==> src/rtl/ram_port_arbiter_pkg.sv <==
// Shared definitions for ram_port_arbiter: FSM state encoding and width helpers.
package ram_port_arbiter_pkg;

  typedef enum logic [1:0] {
    ST_IDLE  = 2'd0,
    ST_ISSUE = 2'd1,
    ST_WAIT  = 2'd2,
    ST_RESP  = 2'd3
  } arb_state_t;

  // Channel-index width; a single channel still needs a 1-bit index.
  function automatic int idx_width(input int n);
    return (n > 1) ? $clog2(n) : 1;
  endfunction

  // Width of a counter running 0 .. cycles-1.
  function automatic int cnt_width(input int cycles);
    return (cycles > 1) ? $clog2(cycles) : 1;
  endfunction

endpackage

==> src/rtl/ram_port_arbiter_rr_arbiter.sv <==
// rr_arbiter: combinational round-robin picker; search starts at ptr+1 and wraps.
module rr_arbiter
  import ram_port_arbiter_pkg::*;
#(
  parameter int NUM_CH = 3,
  parameter int IDX_W  = idx_width(NUM_CH)
) (
  input  logic [NUM_CH-1:0] req,
  input  logic [IDX_W-1:0]  ptr,
  output logic [NUM_CH-1:0] grant,
  output logic [IDX_W-1:0]  grant_idx,
  output logic              grant_any
);

  int best_rank;

  always_comb begin
    // NOTE: every output gets a default before any branch, so no path can infer a latch.
    grant     = '0;
    grant_idx = '0;
    grant_any = 1'b0;
    best_rank = NUM_CH;
    // Rank 0 is the channel right after ptr; lowest-ranked requester wins.
    for (int i = 0; i < NUM_CH; i++) begin
      if (req[i] && (((i + NUM_CH - 1 - int'(ptr)) % NUM_CH) < best_rank)) begin
        best_rank = (i + NUM_CH - 1 - int'(ptr)) % NUM_CH;
        grant_idx = IDX_W'(i);
        grant_any = 1'b1;
      end
    end
    for (int i = 0; i < NUM_CH; i++) begin
      grant[i] = grant_any && (grant_idx == IDX_W'(i));
    end
  end

endmodule

==> src/rtl/ram_port_arbiter.sv <==
// ram_port_arbiter: round-robin front end for RAM port b, one access in flight at a time.
// Define RAM_ARB_REG_OUT_EN to register ram_dout once before capture (read latency +1).
module ram_port_arbiter
  import ram_port_arbiter_pkg::*;
#(
  parameter int ADDR_WIDTH  = 17,
  parameter int RAM_WIDTH   = 128,
  parameter int NUM_CH      = 3,
  parameter int RAM_LATENCY = 1
) (
  input  logic                         clk,
  input  logic                         rst,
  input  logic                         rdy,
  input  logic [NUM_CH-1:0]            req_valid,
  output logic [NUM_CH-1:0]            req_ready,
  input  logic [NUM_CH-1:0]            req_we,
  input  logic [NUM_CH*ADDR_WIDTH-1:0] req_addr,
  input  logic [NUM_CH*RAM_WIDTH-1:0]  req_wdata,
  output logic [NUM_CH-1:0]            resp_valid,
  output logic [RAM_WIDTH-1:0]         resp_rdata,
  output logic [ADDR_WIDTH-1:0]        ram_addr,
  output logic [RAM_WIDTH-1:0]         ram_din,
  output logic                         ram_we,
  input  logic [RAM_WIDTH-1:0]         ram_dout
);

  localparam int IDX_W = idx_width(NUM_CH);
`ifdef RAM_ARB_REG_OUT_EN
  localparam int LAT_CYC = RAM_LATENCY + 1;
`else
  localparam int LAT_CYC = RAM_LATENCY;
`endif
  localparam int               CNT_W    = cnt_width(LAT_CYC);
  localparam logic [CNT_W-1:0] CNT_LAST = CNT_W'(LAT_CYC - 1);

  arb_state_t            state;
  logic [IDX_W-1:0]      ptr;
  logic [IDX_W-1:0]      ch_q;
  logic                  we_q;
  logic                  ram_we_q;
  logic [CNT_W-1:0]      cnt;
  logic [NUM_CH-1:0]     win_grant;
  logic [IDX_W-1:0]      win_idx;
  logic                  win_any;
  logic                  win_we;
  logic [ADDR_WIDTH-1:0] win_addr;
  logic [RAM_WIDTH-1:0]  win_wdata;
  logic [NUM_CH-1:0]     ch_onehot;
  logic [RAM_WIDTH-1:0]  cap_data;

  rr_arbiter #(
    .NUM_CH (NUM_CH),
    .IDX_W  (IDX_W)
  ) u_rr (
    .req       (req_valid),
    .ptr       (ptr),
    .grant     (win_grant),
    .grant_idx (win_idx),
    .grant_any (win_any)
  );

  assign req_ready = (state == ST_IDLE && rdy) ? win_grant : '0;
  assign ram_we    = ram_we_q & rdy;
  assign ch_onehot = (NUM_CH)'(1) << ch_q;

  always_comb begin
    win_we    = 1'b0;
    win_addr  = '0;
    win_wdata = '0;
    for (int i = 0; i < NUM_CH; i++) begin
      if (win_grant[i]) begin
        win_we    = req_we[i];
        win_addr  = req_addr[i*ADDR_WIDTH +: ADDR_WIDTH];
        win_wdata = req_wdata[i*RAM_WIDTH +: RAM_WIDTH];
      end
    end
  end

`ifdef RAM_ARB_REG_OUT_EN
  logic [RAM_WIDTH-1:0] dout_q;

  // The RAM runs regardless of rdy, so this stage tracks it every cycle.
  always_ff @(posedge clk or posedge rst) begin
    if (rst) dout_q <= '0;
    else     dout_q <= ram_dout;
  end
  assign cap_data = dout_q;
`else
  assign cap_data = ram_dout;
`endif

  always_ff @(posedge clk or posedge rst) begin
    if (rst) begin
      state      <= ST_IDLE;
      ptr        <= IDX_W'(NUM_CH - 1);
      ch_q       <= '0;
      we_q       <= 1'b0;
      ram_we_q   <= 1'b0;
      cnt        <= '0;
      resp_valid <= '0;
      resp_rdata <= '0;
      ram_addr   <= '0;
      ram_din    <= '0;
    end else if (rdy) begin
      // NOTE: sequential state uses <= so every register samples pre-edge values.
      case (state)
        ST_IDLE: begin
          if (win_any) begin
            ch_q     <= win_idx;
            ptr      <= win_idx;
            we_q     <= win_we;
            ram_we_q <= win_we;
            ram_addr <= win_addr;
            ram_din  <= win_wdata;
            state    <= ST_ISSUE;
          end
        end
        ST_ISSUE: begin
          ram_we_q <= 1'b0;
          if (we_q) begin
            resp_valid <= ch_onehot;
            resp_rdata <= '0;
            state      <= ST_RESP;
          end else begin
            cnt   <= '0;
            state <= ST_WAIT;
          end
        end
        ST_WAIT: begin
          if (cnt == CNT_LAST) begin
            resp_valid <= ch_onehot;
            resp_rdata <= cap_data;
            state      <= ST_RESP;
          end else begin
            cnt <= cnt + 1'b1;
          end
        end
        ST_RESP: begin
          resp_valid <= '0;
          state      <= ST_IDLE;
        end
        default: state <= ST_IDLE;
      endcase
    end
  end

endmodule
==> config.mk <==
export PLATFORM = ihp-sg13g2
export DESIGN_NAME = ram_port_arbiter
export DESIGN_NICKNAME = d
export VERILOG_FILES = /design/src/rtl/ram_port_arbiter_pkg.sv /design/src/rtl/ram_port_arbiter_rr_arbiter.sv /design/src/rtl/ram_port_arbiter.sv
export SDC_FILE = /design/constraint.sdc
export NUM_CORES = 1
export LEC_CHECK = 0
export ABC_AREA = 1
export BUFFER_PORTS_ARGS = -buffer_cell sg13g2_buf_4
export CAP_MARGIN = 20
export CORE_AREA = 24 24 266 269
export CTS_CLUSTER_SIZE = 6
export DETAILED_ROUTE_END_ITERATION = 7
export DIE_AREA = 0 0 290 293
export PLACE_DENSITY = 0.83
export SYNTH_ARGS = -nofsm -noshare
export SYNTH_HDL_FRONTEND = slang
export SYNTH_SLANG_ARGS = --single-unit
==> constraint.sdc <==
create_clock -name clk -period 14.8 [get_ports clk]
set_input_delay 0.74 -clock clk [delete_from_list [all_inputs] [get_ports clk]]
set_output_delay 0.74 -clock clk [all_outputs]
set_load 0.03 [all_outputs]
# Word-level counts from Yosys, hierarchy flattened
# Index checks and enable logic that the tools add are counted.
dict set report word_totals {
  output_inout_bits 280
  reg_bits 285
  word_cells 81
}
dict set report classes {
  mux 32
  n_addsub 4
  div 3
  shifts 1
  n_eq_ne 9
  n_lt_le_gt_ge 3
  bitwise_logic 1
  reduce_logical 18
}
# operator n
set ops {}
lappend ops {{two-way mux 128 bit} 5}
lappend ops {{case mux 128 bit (2 select lines)} 1}
lappend ops {{modulo 32 x 3 -> 32 bit (second input constant)} 3}
lappend ops {{< comparator 32 bit} 2}
lappend ops {{two-way mux 32 bit} 2}
lappend ops {{two-way mux 17 bit} 3}
lappend ops {{< comparator 32 x 3 -> 1 bit (second input constant)} 1}
lappend ops {{AND reduction 3 bit} 4}
lappend ops {{two-way mux 1 bit} 11}
lappend ops {{two-way mux 3 bit} 3}
lappend ops {{case mux 3 bit (3 select lines)} 1}
lappend ops {{case mux 2 bit (4 select lines)} 1}
lappend ops {{AND reduction 4 bit} 2}
lappend ops {{logical AND 1 bit} 7}
lappend ops {{== test 2 bit (second input constant)} 3}
lappend ops {{two-way mux 2 bit} 3}
lappend ops {{inequality test 2 bit (second input constant)} 3}
lappend ops {{subtractor 2 x 2 -> 3 bit (first input constant)} 2}
lappend ops {{== test 2 x 1 -> 1 bit (second input constant)} 2}
lappend ops {{zero test 2 bit} 2}
lappend ops {{case mux 1 bit (2 select lines)} 2}
lappend ops {{nonzero test 2 bit} 2}
lappend ops {{subtractor 3 x 2 -> 4 bit (first input constant)} 1}
lappend ops {{nonzero test 3 bit} 1}
lappend ops {{4 further kinds} 4}

# Longest topological paths before layout
# Gate-level depths: netlist of the first run.
dict set report logic_depth {
  ltp_word 18
  depth_mapped 12
}

# Hierarchy
# From an unflattened synthesis of the first run, not the netlist that was laid out.
dict set report hier_totals {
  cells_unflattened 2037
  hier_area_um2 27852.9
}
# mod cells_per_inst instances seq_area_each_um2 area_each_um2
set by_module_without_submodules {}
lappend by_module_without_submodules {ram_port_arbiter 2018 1 13863.8 27682.3}
lappend by_module_without_submodules {rr_arbiter 19 1 0.0 170.6}

# Least setup slack after synthesis of the first run
# OpenSTA, ideal clock, no wires.
dict set report synth_path {
  path_type {input to output}
  from {input port req_valid[0]}
  to {output port req_ready[0]}
  t_required_ps 14060
  cell_stages 10
  n_path_buf 5
  setup_slack_ps 12488
  arrival_time_ps 1572
  path_cell_list {nand2_2 -> nand3_1 -> buf_2 -> nand3_1 -> buf_2 -> nand2_2 -> buf_8 -> buf_16 -> buf_16 -> nor2_1}
}
dict set report synth_via {
  elab_chain_len 11
  elab_cells_between_ends 15
  classes_between {order compare (2); mux (8); reduce/logical (5)}
}
# element line_no
set synth_rtl {}
lappend synth_rtl {{from (decl)} ram_port_arbiter.sv:14} ;# input logic [NUM_CH-1:0] req_valid,
lappend synth_rtl {{logical AND 1 bit *} ram_port_arbiter_rr_arbiter.sv:25} ;# if (req[i] && (((i + NUM_CH - 1 - int'(ptr)) % NUM_CH) < best_rank)) begin
lappend synth_rtl {{two-way mux 32 bit} ram_port_arbiter_rr_arbiter.sv:25}
lappend synth_rtl {{< comparator 32 bit} ram_port_arbiter_rr_arbiter.sv:25}
lappend synth_rtl {{logical AND 1 bit} ram_port_arbiter_rr_arbiter.sv:25}
lappend synth_rtl {{two-way mux 32 bit} ram_port_arbiter_rr_arbiter.sv:25}
lappend synth_rtl {{< comparator 32 bit} ram_port_arbiter_rr_arbiter.sv:25}
lappend synth_rtl {{logical AND 1 bit} ram_port_arbiter_rr_arbiter.sv:25}
lappend synth_rtl {{two-way mux 2 bit} ram_port_arbiter_rr_arbiter.sv:25}
lappend synth_rtl {{zero test 2 bit} ram_port_arbiter_rr_arbiter.sv:32} ;# grant[i] = grant_any && (grant_idx == IDX_W'(i));
lappend synth_rtl {{logical AND 1 bit *} ram_port_arbiter_rr_arbiter.sv:32}
lappend synth_rtl {{two-way mux 3 bit *} ram_port_arbiter.sv:62} ;# assign req_ready = (state == ST_IDLE && rdy) ? win_grant : '0;
lappend synth_rtl {{to (decl)} ram_port_arbiter.sv:15} ;# output logic [NUM_CH-1:0] req_ready,
# Every way passes the cells marked *; elsewhere a longest branch is shown, timed or not.

# Worst setup path after layout of the first run
dict set report layout_path {
  from {input port req_valid[0]}
  to {register ram_din[42]}
}
dict set report layout_via {
  elab_chain_len 13
  elab_cells_between_ends 22
  classes_between {order compare (2); eq/ne (2); mux (10); reduce/logical (8)}
}
# element line_no
set layout_rtl {}
lappend layout_rtl {{logical AND 1 bit *} ram_port_arbiter_rr_arbiter.sv:25}
lappend layout_rtl {{two-way mux 32 bit} ram_port_arbiter_rr_arbiter.sv:25}
lappend layout_rtl {{< comparator 32 bit} ram_port_arbiter_rr_arbiter.sv:25}
lappend layout_rtl {{logical AND 1 bit} ram_port_arbiter_rr_arbiter.sv:25}
lappend layout_rtl {{two-way mux 32 bit} ram_port_arbiter_rr_arbiter.sv:25}
lappend layout_rtl {{< comparator 32 bit} ram_port_arbiter_rr_arbiter.sv:25}
lappend layout_rtl {{logical AND 1 bit} ram_port_arbiter_rr_arbiter.sv:25}
lappend layout_rtl {{two-way mux 2 bit} ram_port_arbiter_rr_arbiter.sv:25}
lappend layout_rtl {{zero test 2 bit} ram_port_arbiter_rr_arbiter.sv:32}
lappend layout_rtl {{logical AND 1 bit} ram_port_arbiter_rr_arbiter.sv:32}
lappend layout_rtl {{two-way mux 128 bit (3 in a row)} ram_port_arbiter.sv:71} ;# if (win_grant[i]) begin
lappend layout_rtl {{to (signal assigned)} ram_port_arbiter.sv:114} ;# ram_din <= win_wdata;
lappend layout_rtl {{to (decl)} ram_port_arbiter.sv:22} ;# output logic [RAM_WIDTH-1:0] ram_din,
# Marks and branches as above.
# A chain may end at the register's enable or synchronous reset.

==> results.yml, run 1 <==
sta:
  drv_fanout: 0
  worst_pin_slew_ps: 377
  whs_ps: 289
  finalSetupTns_ps: 0
  rsz0062_at_grt: "no"
  hold_viol: 0
  max_freq_mhz: 347
  skew_ps: 10.1
  setup_viol: 0
  drv_slew: 0
  finalCritPeriodShare_pct: 19.5
  period_needed_ps: 2880
  slew-limit-headroom_pct: 85.0
power_and_ir_drop:
  power.density_nw_per_um2: 93.6
  pwr-share-clk_pct: 19.1
  p_leak_nw: 1420
  max-vdd-ir-drop_mv: 1.72
  p_switching_w: 0.00133
  combPwrFrac_pct: 38.4
  total_power_w: 0.00400
  pwr-share-seq_pct: 42.5
  intPower_w: 0.00268
  switching_share_pct: 33.1
cells_and_area:
  final_common_cell: "buf_4"
  final_area_um2: 42800
  drive_gt1_share_pct: 34.9
  diodes: 0
  area_delta_synth_final_pct: 51.3
  nFillCells: 2423
  fin_nets: 3489
  final_cell_mix: "buf_4 (851), nor2_1 (313), nand2_1 (292), dfrbpq_1 (283), buf_1 (257)"
  fin_util_pct: 73.1
die:
  dieHeight_um: 293
  core.rowCount: 64
  tap_cells: 0
  coreArea_um2: 58500
  die-area_um2: 85000
  fp.dieW_um: 290
  io_pins: 852
  initial_core_util_pct: 48.3
global_route:
  grt_max_degree: 9
  grt_pass1_vias: 17918
  grt_pass1_wl_um: 150000
  grt_overflow: 0
  grtUsageTotal_pct: 16.0
  antenna_found_initial: 0
routing:
  wl_um: 108000
  drt-pass1-iter-count: 5
  viasPerCell: 6.04
  wl_metal2_um: 49600
  drt_iter0_markers: 1239
  postRouteAntennaNets: 0
  route.metal3.wl_um: 53000
  metal4WireLength_um: 5140
  vias: 17624
  drc: 0
  wire_per_inst_um: 37.0
clock_tree:
  clk_pin_slew_ps: 20
  cts_buffer_depth: 3
  cts_tree: "built"
  clock_sinks: 283
  htreeDepth: 3
  holdBufCountCts: 0
  root_buffer: "buf_8"
  cts_buffers: 57
  cts-resized-gates: 0
  cts_setup_buffers: 0
  clock_latency_ps: 320
logic_synthesis:
  synth.avg_cell_area_um2: 14.8
  seq_area_frac_synth_pct: 49.0
  ys_seq_elements: 283
  syn-num-nets: 2477
  ys_warn_count: 1
  synth_cell_types: 22
  syn-cell-area_um2: 28300
  synth_cells: 1905
critical_path:
  cp-startpoint: "req_valid[0]"
  worst_setup_path_start_kind: "primary input"
  crit_top_cell: "buf_1"
  timing.rr.start: "state[1]"
  worstPathCellList: "buf_4, nand2_2, buf_1, nand3_1, nand2_2, buf_1, inv_16, buf_1, buf_1, buf_1, buf_1, buf_1, buf_1, nand2_1, a21oi_1"
  cp-end-kind: "flip-flop"
  worstPathArrival_ps: 3070
  critPathRequiredTime_ps: 14990
  crit_type: "primary input to flip-flop"
  cp_slowest_cell: "buf_1"
  worst-path-max-fanout: 8
  cp_slowest_stage_delay_ps: 270
place:
  place_hpwl_um: 92500
  place.gp.congestion: 0.710
  dpl_cell_area_um2: 40400
  portBuffers: 851
hold_path:
  worstHoldPathType: "flip-flop to flip-flop"
  hp-start: "resp_rdata[35]"
job:
  cap_violations: 0
run_status:
  outcome: "completed"
## power by group through the flow
stage          Clock [W]  Combinational [W]  Sequential [W]
2_1_floorplan          0           0.000486         0.00201
3_3_place_gp           0            0.00149         0.00169
3_5_place_dp           0            0.00152         0.00170
4_1_cts         0.000763            0.00152         0.00170
5_1_grt         0.000792            0.00162         0.00173
6_report        0.000765            0.00154         0.00170
## cell type report
| type | instances | area [um2] | area share, % |
|---|---|---|---|
| clock inverters | 2 | 16.3 | 0.0382 |
| clock buffers | 57 | 2390 | 5.59 |
| flip-flops and latches | 283 | 13900 | 32.4 |
| inverters | 142 | 807 | 1.89 |
| repair buffers | 1108 | 14200 | 33.2 |
| multi-input cells | 1325 | 11500 | 26.8 |
## per-stage QoR
stage / instances / setup slack [ps]
floorplan: 1905 / 9080
global placement: 2858 / 11770
detailed placement: 2858 / 11620
CTS: 2917 / 11950
global route: 2917 / 11730
finish: 2917 / 11920
## worst max-delay path: cells and delay by family
family,cells,cell delay (ps)
buffers and inverters,10,1740
AND/OR/NAND/NOR,4,490
AO/OA/AOI/OAI,1,100
## flip-flops by register name, summed over array words and instances (netlist names)
register	flops
ch_q	1
ptr	2
ram_addr	17
ram_din	128
ram_we_q	1
resp_rdata	128
resp_valid	3
state	2
we_q	1
## cells by family (layout without fill, tap and decap cells)
logic type,after synthesis,count (layout),share of synthesized area [%]
and+or+nand+nor,1107,1107,33.4
buffers and inverters,297,1309,10.3
DFF,283,283,49.0
AOI/OAI and AO/OA,218,218,7.23
## path summary, 6_finish.rpt
| path | endpoint | slack (ps) | cells after the start |
|---|---|---|---|
| worst max-delay path | ram_din[42] | 11920 | 15 |
| worst min register to register | resp_rdata[35] | 290 | 2 |
| worst min-delay path | resp_rdata[35] | 290 | 2 |
| max in group asynchronous | ram_din[100] | 12320 | 9 |
| worst max register to register | ram_din[42] | 12180 | 17 |
| min in group asynchronous | resp_rdata[72] | 740 | 2 |
## layer usage
layer   GRT usage [%]  vias up  part of all wire (%)
Metal4          0.769       20                   4.8
Metal2           36.3     8456                    46
Metal3           28.0      707                    49
Metal5              0        -                  0.19
Metal1              -     8441                     -
## cell usage after synthesis
cell	number	area, um2
a21oi_1	70	635
nand4_1	145	1580
o21ai_1	135	1220
buf_16	7	318
nand2_1	292	2120
nor2b_2	29	368
dfrbpq_1	283	13900
nand3_1	141	1280
inv_16	1	34.5
a21oi_2	10	145
buf_2	50	454
nor2_2	52	566
inv_2	3	21.8
nor2b_1	120	1090
nor2_1	313	2270
nand2_2	14	152
buf_1	43	312
buf_8	26	613
buf_4	29	421
inv_1	138	751
a21o_1	3	38.1
nor3_1	1	9.07
(Power assumes the default switching activity.)
==> inputs of run 2 (changes only) <==
--- a/config.mk
+++ b/config.mk
@@ -8,11 +8,12 @@
 export ABC_AREA = 1
 export BUFFER_PORTS_ARGS = -buffer_cell sg13g2_buf_4
 export CAP_MARGIN = 20
-export CORE_AREA = 24 24 266 269
+export CORE_ASPECT_RATIO = 0.8
+export CORE_MARGIN = 24
+export CORE_UTILIZATION = 48
 export CTS_CLUSTER_SIZE = 6
 export DETAILED_ROUTE_END_ITERATION = 7
-export DIE_AREA = 0 0 290 293
-export PLACE_DENSITY = 0.83
+export PLACE_DENSITY = 0.82
 export SYNTH_ARGS = -nofsm -noshare
 export SYNTH_HDL_FRONTEND = slang
 export SYNTH_SLANG_ARGS = --single-unit
==> constraint.sdc (replaced) <==
create_clock -name clk -period 2.7 [get_ports clk]
set_input_delay 0.135 -clock clk [delete_from_list [all_inputs] [get_ports clk]]
set_output_delay 0.135 -clock clk [all_outputs]
set_load 0.03 [all_outputs]
==> run 2 against run 1 <==
  * Combinational power rose to 5.9 times the previous value
  * Register-to-register slack got worse by 12000 ps
  * Global-route usage rose by 2.8 points
  * Design area rose by 7.8%
  * Clock power rose to 5.6 times the previous value
  * Critical endpoint is now req_ready[0]
==> results.yml, run 2 (synthesized netlist as in run 1, its figures left out) <==
global_route:
  grtUsageTotal_pct: 18.9
  grt_pass1_wl_um: 175000
  antenna_found_initial: 1
  grt_max_degree: 9
  grt_overflow: 0
  grt_pass1_vias: 19822
clock_tree:
  root_buffer: "buf_8"
  cts_buffer_depth: 3
  cts-resized-gates: 0
  clk_pin_slew_ps: 20
  cts_setup_buffers: 0
  htreeDepth: 3
  clock_sinks: 283
  cts_buffers: 57
  clock_latency_ps: 320
  cts_tree: "built"
die:
  die-area_um2: 84600
  dieHeight_um: 265
  initial_core_util_pct: 49.2
  core.rowCount: 56
  coreArea_um2: 57400
  tap_cells: 0
  io_pins: 852
  fp.dieW_um: 319
cells_and_area:
  final_cell_mix: "buf_4 (851), nor2_1 (313), nand2_1 (292), dfrbpq_1 (283), buf_1 (267)"
  drive_gt1_share_pct: 32.7
  fin_nets: 3700
  diodes: 0
  nFillCells: 1968
  final_common_cell: "buf_4"
  area_delta_synth_final_pct: 63.1
  stdcell_count: 3128
  fin_util_pct: 80.3
  reg_top3: "ram_din x128, resp_rdata x128, ram_addr x17"
routing:
  route.metal3.wl_um: 55200
  vias: 20496
  wl_metal2_um: 60200
  highest_layer: "Metal5"
  wire_per_inst_um: 41.2
  drc: 0
  viasPerCell: 6.55
  drt_iter0_markers: 2054
  postRouteAntennaNets: 0
  drt-pass1-iter-count: 4
  wl_um: 129000
  metal4WireLength_um: 12000
power_and_ir_drop:
  intPower_w: 0.0148
  combPwrFrac_pct: 39.6
  pwr-share-clk_pct: 18.9
  p_leak_nw: 1250
  max-vdd-ir-drop_mv: 16.0
  pwr-share-seq_pct: 41.5
  p_switching_w: 0.00794
  switching_share_pct: 34.9
  power.density_nw_per_um2: 494
critical_path:
  worst-path-max-fanout: 7
  crit_family: "simple AND/OR/NAND/NOR gates"
  worstPathCellList: "nand2_1, nand3_1, nand3_1, nand2_2, buf_1, nor2_1, buf_4"
  cp_slowest_cell: "nand3_1"
  worstPathArrival_ps: 1960
  crit_top_cell: "nand3_1"
  cp_slowest_stage_delay_ps: 360
  worst-path-buf-inv: 2
  critPathRequiredTime_ps: 2570
  cp-end-kind: "output port"
  worst_setup_path_start_kind: "flip-flop"
  crit_type: "flip-flop to output port"
job:
  cap_violations: 0
hold_path:
  worstHoldPathType: "primary input to flip-flop"
place:
  portBuffers: 851
  dp_cells: 2871
  place.gp.congestion: 0.699
  place_hpwl_um: 95500
sta:
  slew-limit-headroom_pct: 83.0
  period_needed_ps: 2090
  finalCritPeriodShare_pct: 77.4
  rsz0062_at_grt: "no"
  hold_viol: 0
  worst_pin_slew_ps: 426
  max_freq_mhz: 478
  skew_ps: 8.14
  finalSetupTns_ps: 0
  drv_slew: 0
  drv_fanout: 0
  setup_viol: 0
run_status:
  outcome: "completed"
## run 2: cell count changes in the layout (fill, tap and decap cells not counted), sizes merged
cell	previous run	this run
buf	1165	1178
dlygate4sd3	0	198
## run 2: power groups by stage
stage               clock network [W]  logic (W)  registers [W]
floorplan                           0    0.00266         0.0109
global route                  0.00445    0.00946        0.00956
finish                        0.00431    0.00902        0.00945
global placement                    0    0.00827        0.00926
detailed placement                  0    0.00843        0.00932
CTS                           0.00420    0.00869        0.00933
## run 2: final timing paths
path                                startpoint        endpoint  slack [ps]  depth (start not counted)
max in group asynchronous                  rst  resp_rdata[91]        1510                          6
worst max register to register          ptr[0]    ram_din[115]         620                         10
min in group asynchronous                  rst     ram_din[53]         200                          3
worst min register to register  resp_rdata[41]  resp_rdata[41]         290                          2
worst min-delay path            req_wdata[122]    ram_din[122]          30                          3
worst max-delay path                    ptr[0]    req_ready[0]         610                          7
## run 2: tightest hold or removal path, cell delays in order
cell and delay (ps):
buf_4 60, nand2_1 40, a21oi_1 70
## run 2: what timing repair did
action,in CTS,in global routing
endpoints found under the hold margin,189,9
endpoints found under the setup margin,0,0
hold buffers,189,9
## run 2: layout make-up
| cell class | instances | area [um2] | share of cell area (%) |
|---|---|---|---|
| clock inverter | 2 | 16.3 | 0.0354 |
| sequential | 283 | 13900 | 30.1 |
| inverter | 142 | 813 | 1.76 |
| multi-input combinational | 1325 | 11500 | 24.9 |
| timing repair buffer | 1319 | 17600 | 38.1 |
| clock buffer | 57 | 2390 | 5.18 |
## run 2: metrics by stage
stage	area [um2]	hold slack, ps	power [W]	worst slack, ps
final	46100	28.5	0.0228	609
after global routing	46100	-5.08	0.0235	434
after CTS	46000	0.902	0.0222	589
after detailed placement	40500	284	0.0177	686
after global placement	40500	281	0.0175	831
after floorplan	28300	242	0.0136	1120
## run 2: layer usage
metal / track usage (%) / vias to the layer above
Metal5: 0.394 / -
Metal2: 45.8 / 9993
Metal3: 29.1 / 1536
Metal4: 2.20 / 101
Metal1: - / 8866
==> inputs of run 3 (changes only) <==
--- a/config.mk
+++ b/config.mk
@@ -5,15 +5,14 @@
 export SDC_FILE = /design/constraint.sdc
 export NUM_CORES = 1
 export LEC_CHECK = 0
-export ABC_AREA = 1
+export ABC_AREA = 0
 export BUFFER_PORTS_ARGS = -buffer_cell sg13g2_buf_4
 export CAP_MARGIN = 20
-export CORE_ASPECT_RATIO = 0.8
-export CORE_MARGIN = 24
-export CORE_UTILIZATION = 48
+export CORE_AREA = 24 24 265 268
 export CTS_CLUSTER_SIZE = 6
 export DETAILED_ROUTE_END_ITERATION = 7
-export PLACE_DENSITY = 0.82
+export DIE_AREA = 0 0 289 292
+export PLACE_DENSITY = 0.77
 export SYNTH_ARGS = -nofsm -noshare
 export SYNTH_HDL_FRONTEND = slang
 export SYNTH_SLANG_ARGS = --single-unit
==> constraint.sdc (replaced) <==
create_clock -name clk -period 1.94 [get_ports clk]
set_input_delay 0.097 -clock clk [delete_from_list [all_inputs] [get_ports clk]]
set_output_delay 0.097 -clock clk [all_outputs]
set_load 0.03 [all_outputs]
==> run 3 against run 2 <==
  * The run now ends with negative setup slack unresolved
  * Sequential power grew 32%
  * Critical path type is now flip-flop to flip-flop
  * Total power up 37%
  * Sequential share of layout area shrank 0.073 points
  * Cell count down 7.4%
  * Synthesized cell count is 25% lower
  * Clock-buffer cell count unchanged
  * Die area shrank 0.29%
  * Setup slack lost 610 ps
  * Clock power rose by 39%
  * Hold slack got worse by 2.6 ps
  * Largest power group is now combinational cells
  * Highest routed layer unchanged
==> results.yml, run 3 <==
global_route:
  grtUsageTotal_pct: 20.1
  grt_pass1_vias: 19137
  grt_max_degree: 9
  grt_pass1_wl_um: 183000
  grt_overflow: 0
  antenna_found_initial: 0
logic_synthesis:
  yosysMostFrequentCell: "a22oi_1"
  synth_largest_area_cell: "dfrbpq_1"
  synth-main-ff-cell: "dfrbpq_1"
  yosysTopAreaCellShare_pct: 55.8
  synth_cell_types: 26
  seq_area_frac_synth_pct: 55.8
  synth_cells: 1431
  syn-cell-area_um2: 24900
  synth_area_leaders: "dfrbpq_1 (56%), a22oi_1 (13%), inv_1 (6.1%)"
  ys_warn_count: 1
  synthTopCellsByCount: "a22oi_1 (290), dfrbpq_1 (283), inv_1 (279)"
  ys_seq_elements: 283
  syn-num-nets: 2003
  synth.avg_cell_area_um2: 17.4
die:
  initial_core_util_pct: 43.3
  coreArea_um2: 57400
  tap_cells: 0
  fp.dieW_um: 289
  dieHeight_um: 292
  core.rowCount: 63
  die-area_um2: 84400
  io_pins: 852
hold_path:
  worstHoldPathType: "primary input to flip-flop"
  hp-start: "req_wdata[351]"
clock_tree:
  clk_pin_slew_ps: 30
  root_buffer: "buf_8"
  cts_tree: "built"
  cts_buffer_depth: 3
  htreeDepth: 3
  cts_buffers: 57
  clock_latency_ps: 330
  clock_sinks: 283
power_and_ir_drop:
  combPwrFrac_pct: 40.7
  switching_share_pct: 33.4
  intPower_w: 0.0208
  pwr-share-seq_pct: 40.0
  p_leak_nw: 1370
  power.density_nw_per_um2: 674
  p_switching_w: 0.0104
  max-vdd-ir-drop_mv: 11.4
  pwr-share-clk_pct: 19.3
  total_power_w: 0.0311
sta:
  max_freq_mhz: 515
  worst_pin_slew_ps: 309
  hold_viol: 0
  slew-limit-headroom_pct: 87.7
  setup_viol: 1
  finalCritPeriodShare_pct: 100
  drv_fanout: 0
  drv_slew: 0
  skew_ps: 18.3
  whs_ps: 25.8
  worst_slack_ps: -1.16
  period_needed_ps: 1940
place:
  place.gp.congestion: 0.716
  portBuffers: 851
  place_ws_ps: 454
  place_hpwl_um: 87900
  dpl_cell_area_um2: 36700
routing:
  drc: 0
  wl_um: 137000
  postRouteAntennaNets: 0
  drt-pass1-iter-count: 5
  wire_per_inst_um: 47.4
  vias: 20087
  drt_iter0_markers: 2538
  viasPerCell: 6.94
critical_path:
  worst-path-max-fanout: 8
  timing.rr.start: "ptr[1]"
  critPathRequiredTime_ps: 2130
  worstPathArrival_ps: 2130
  worst_setup_path_start_kind: "flip-flop"
  crit_type: "flip-flop to flip-flop"
  cp-startpoint: "ptr[1]"
  cp-end-kind: "flip-flop"
cells_and_area:
  reg_top3: "ram_din x128, resp_rdata x128, ram_addr x17"
  final_area_um2: 46200
  final_cell_mix: "buf_4 (854), dlygate4sd3_1 (434), a22oi_1 (290), dfrbpq_1 (283), inv_1 (279)"
  fin_util_pct: 80.6
  area_delta_synth_final_pct: 85.9
  final_common_cell: "buf_4"
  fin_nets: 3467
  nFillCells: 1640
  diodes: 0
  drive_gt1_share_pct: 32.9
job:
  cap_violations: 0
run_status:
  violations: "negative setup slack"
  outcome: "finished with violations"
run 3: changes by cell type in the layout (fill, tap and decap cells not counted), moves of 52 or more:
cell / before / now
a21oi_1: 70 / 152
a22oi_1: 0 / 290
buf_1: 267 / 201
dlygate4sd3_1: 198 / 434
inv_1: 138 / 279
nand2_1: 292 / 135
nand3_1: 141 / 1
nand4_1: 145 / 1
nor2_1: 313 / 5
nor2_2: 52 / 0
nor2b_1: 120 / 0
run 3: through the flow:
| step | instances | setup TNS [ps] |
|---|---|---|
| 6_report | 2895 | -1.16 |
| 5_1_grt | 2895 | -216 |
| 4_1_cts | 2892 | 0 |
| 3_5_place_dp | 2399 | 0 |
| 3_3_place_gp | 2399 | 0 |
| 2_1_floorplan | 1431 | 0 |
run 3: timing repair:
action                                 CTS  global route
setup buffers                            0             3
setup endpoints to repair                0            77
endpoints found under the hold margin  273             1
hold buffers                           434             1
gates resized for setup                  0            22
run 3: cell families after synthesis:
kind of cell / synth area share [%]
AOI/OAI and AO/OA: 23.4
buffers and inverters: 15.7
DFF: 55.8
and+or+nand+nor: 5.07
xor gates and xnor gates: 0.0584
run 3: final timing paths:
check	slack (ps)	cells after the start	to
max	-1	8	ram_addr[2]
min	30	3	ram_din[95]
max reg2reg	-1	8	ram_addr[2]
min reg2reg	280	2	resp_valid[2]
max in group asynchronous	1140	5	ram_din[32]
min in group asynchronous	120	3	resp_rdata[111]
run 3: worst max-delay path, stage by stage (launching register included):
cell           delay (ps)
dfrbpq_1              240
nand3b_1              160
o21ai_1               140
buf_8                 150
buf_1                 200
buf_1                 230
a21oi_1               140
a22oi_1               130
dlygate4sd3_1         410
run 3: routing by layer:
| metal | share of wire (%) | GRT usage (%) | wire length (um) | up-vias |
|---|---|---|---|---|
| Metal1 | - | - | - | 8060 |
| Metal2 | 43 | 46.3 | 58500 | 9857 |
| Metal3 | 43 | 30.9 | 59100 | 1952 |
| Metal4 | 12 | 4.29 | 16900 | 218 |
| Metal5 | 2.0 | 0.952 | 2710 | - |
run 3: final cells by class:
cell class	instances	area, um2	share of cell area [%]
repair buffers	1526	21300	46.1
flip-flops and latches	283	13900	30.0
multi-input cells	748	7110	15.4
clock buffers	57	2390	5.17
inverters	279	1520	3.30
clock inverters	2	16.3	0.0353
run 3: power groups by stage:
stage                     combinational [W]  clock [W]  sequential, W
after floorplan                     0.00342          0         0.0141
after global placement              0.00967          0         0.0121
after detailed placement            0.00986          0         0.0122
after CTS                            0.0116    0.00584         0.0122
after global routing                 0.0131    0.00618         0.0126
final                                0.0127    0.00601         0.0125
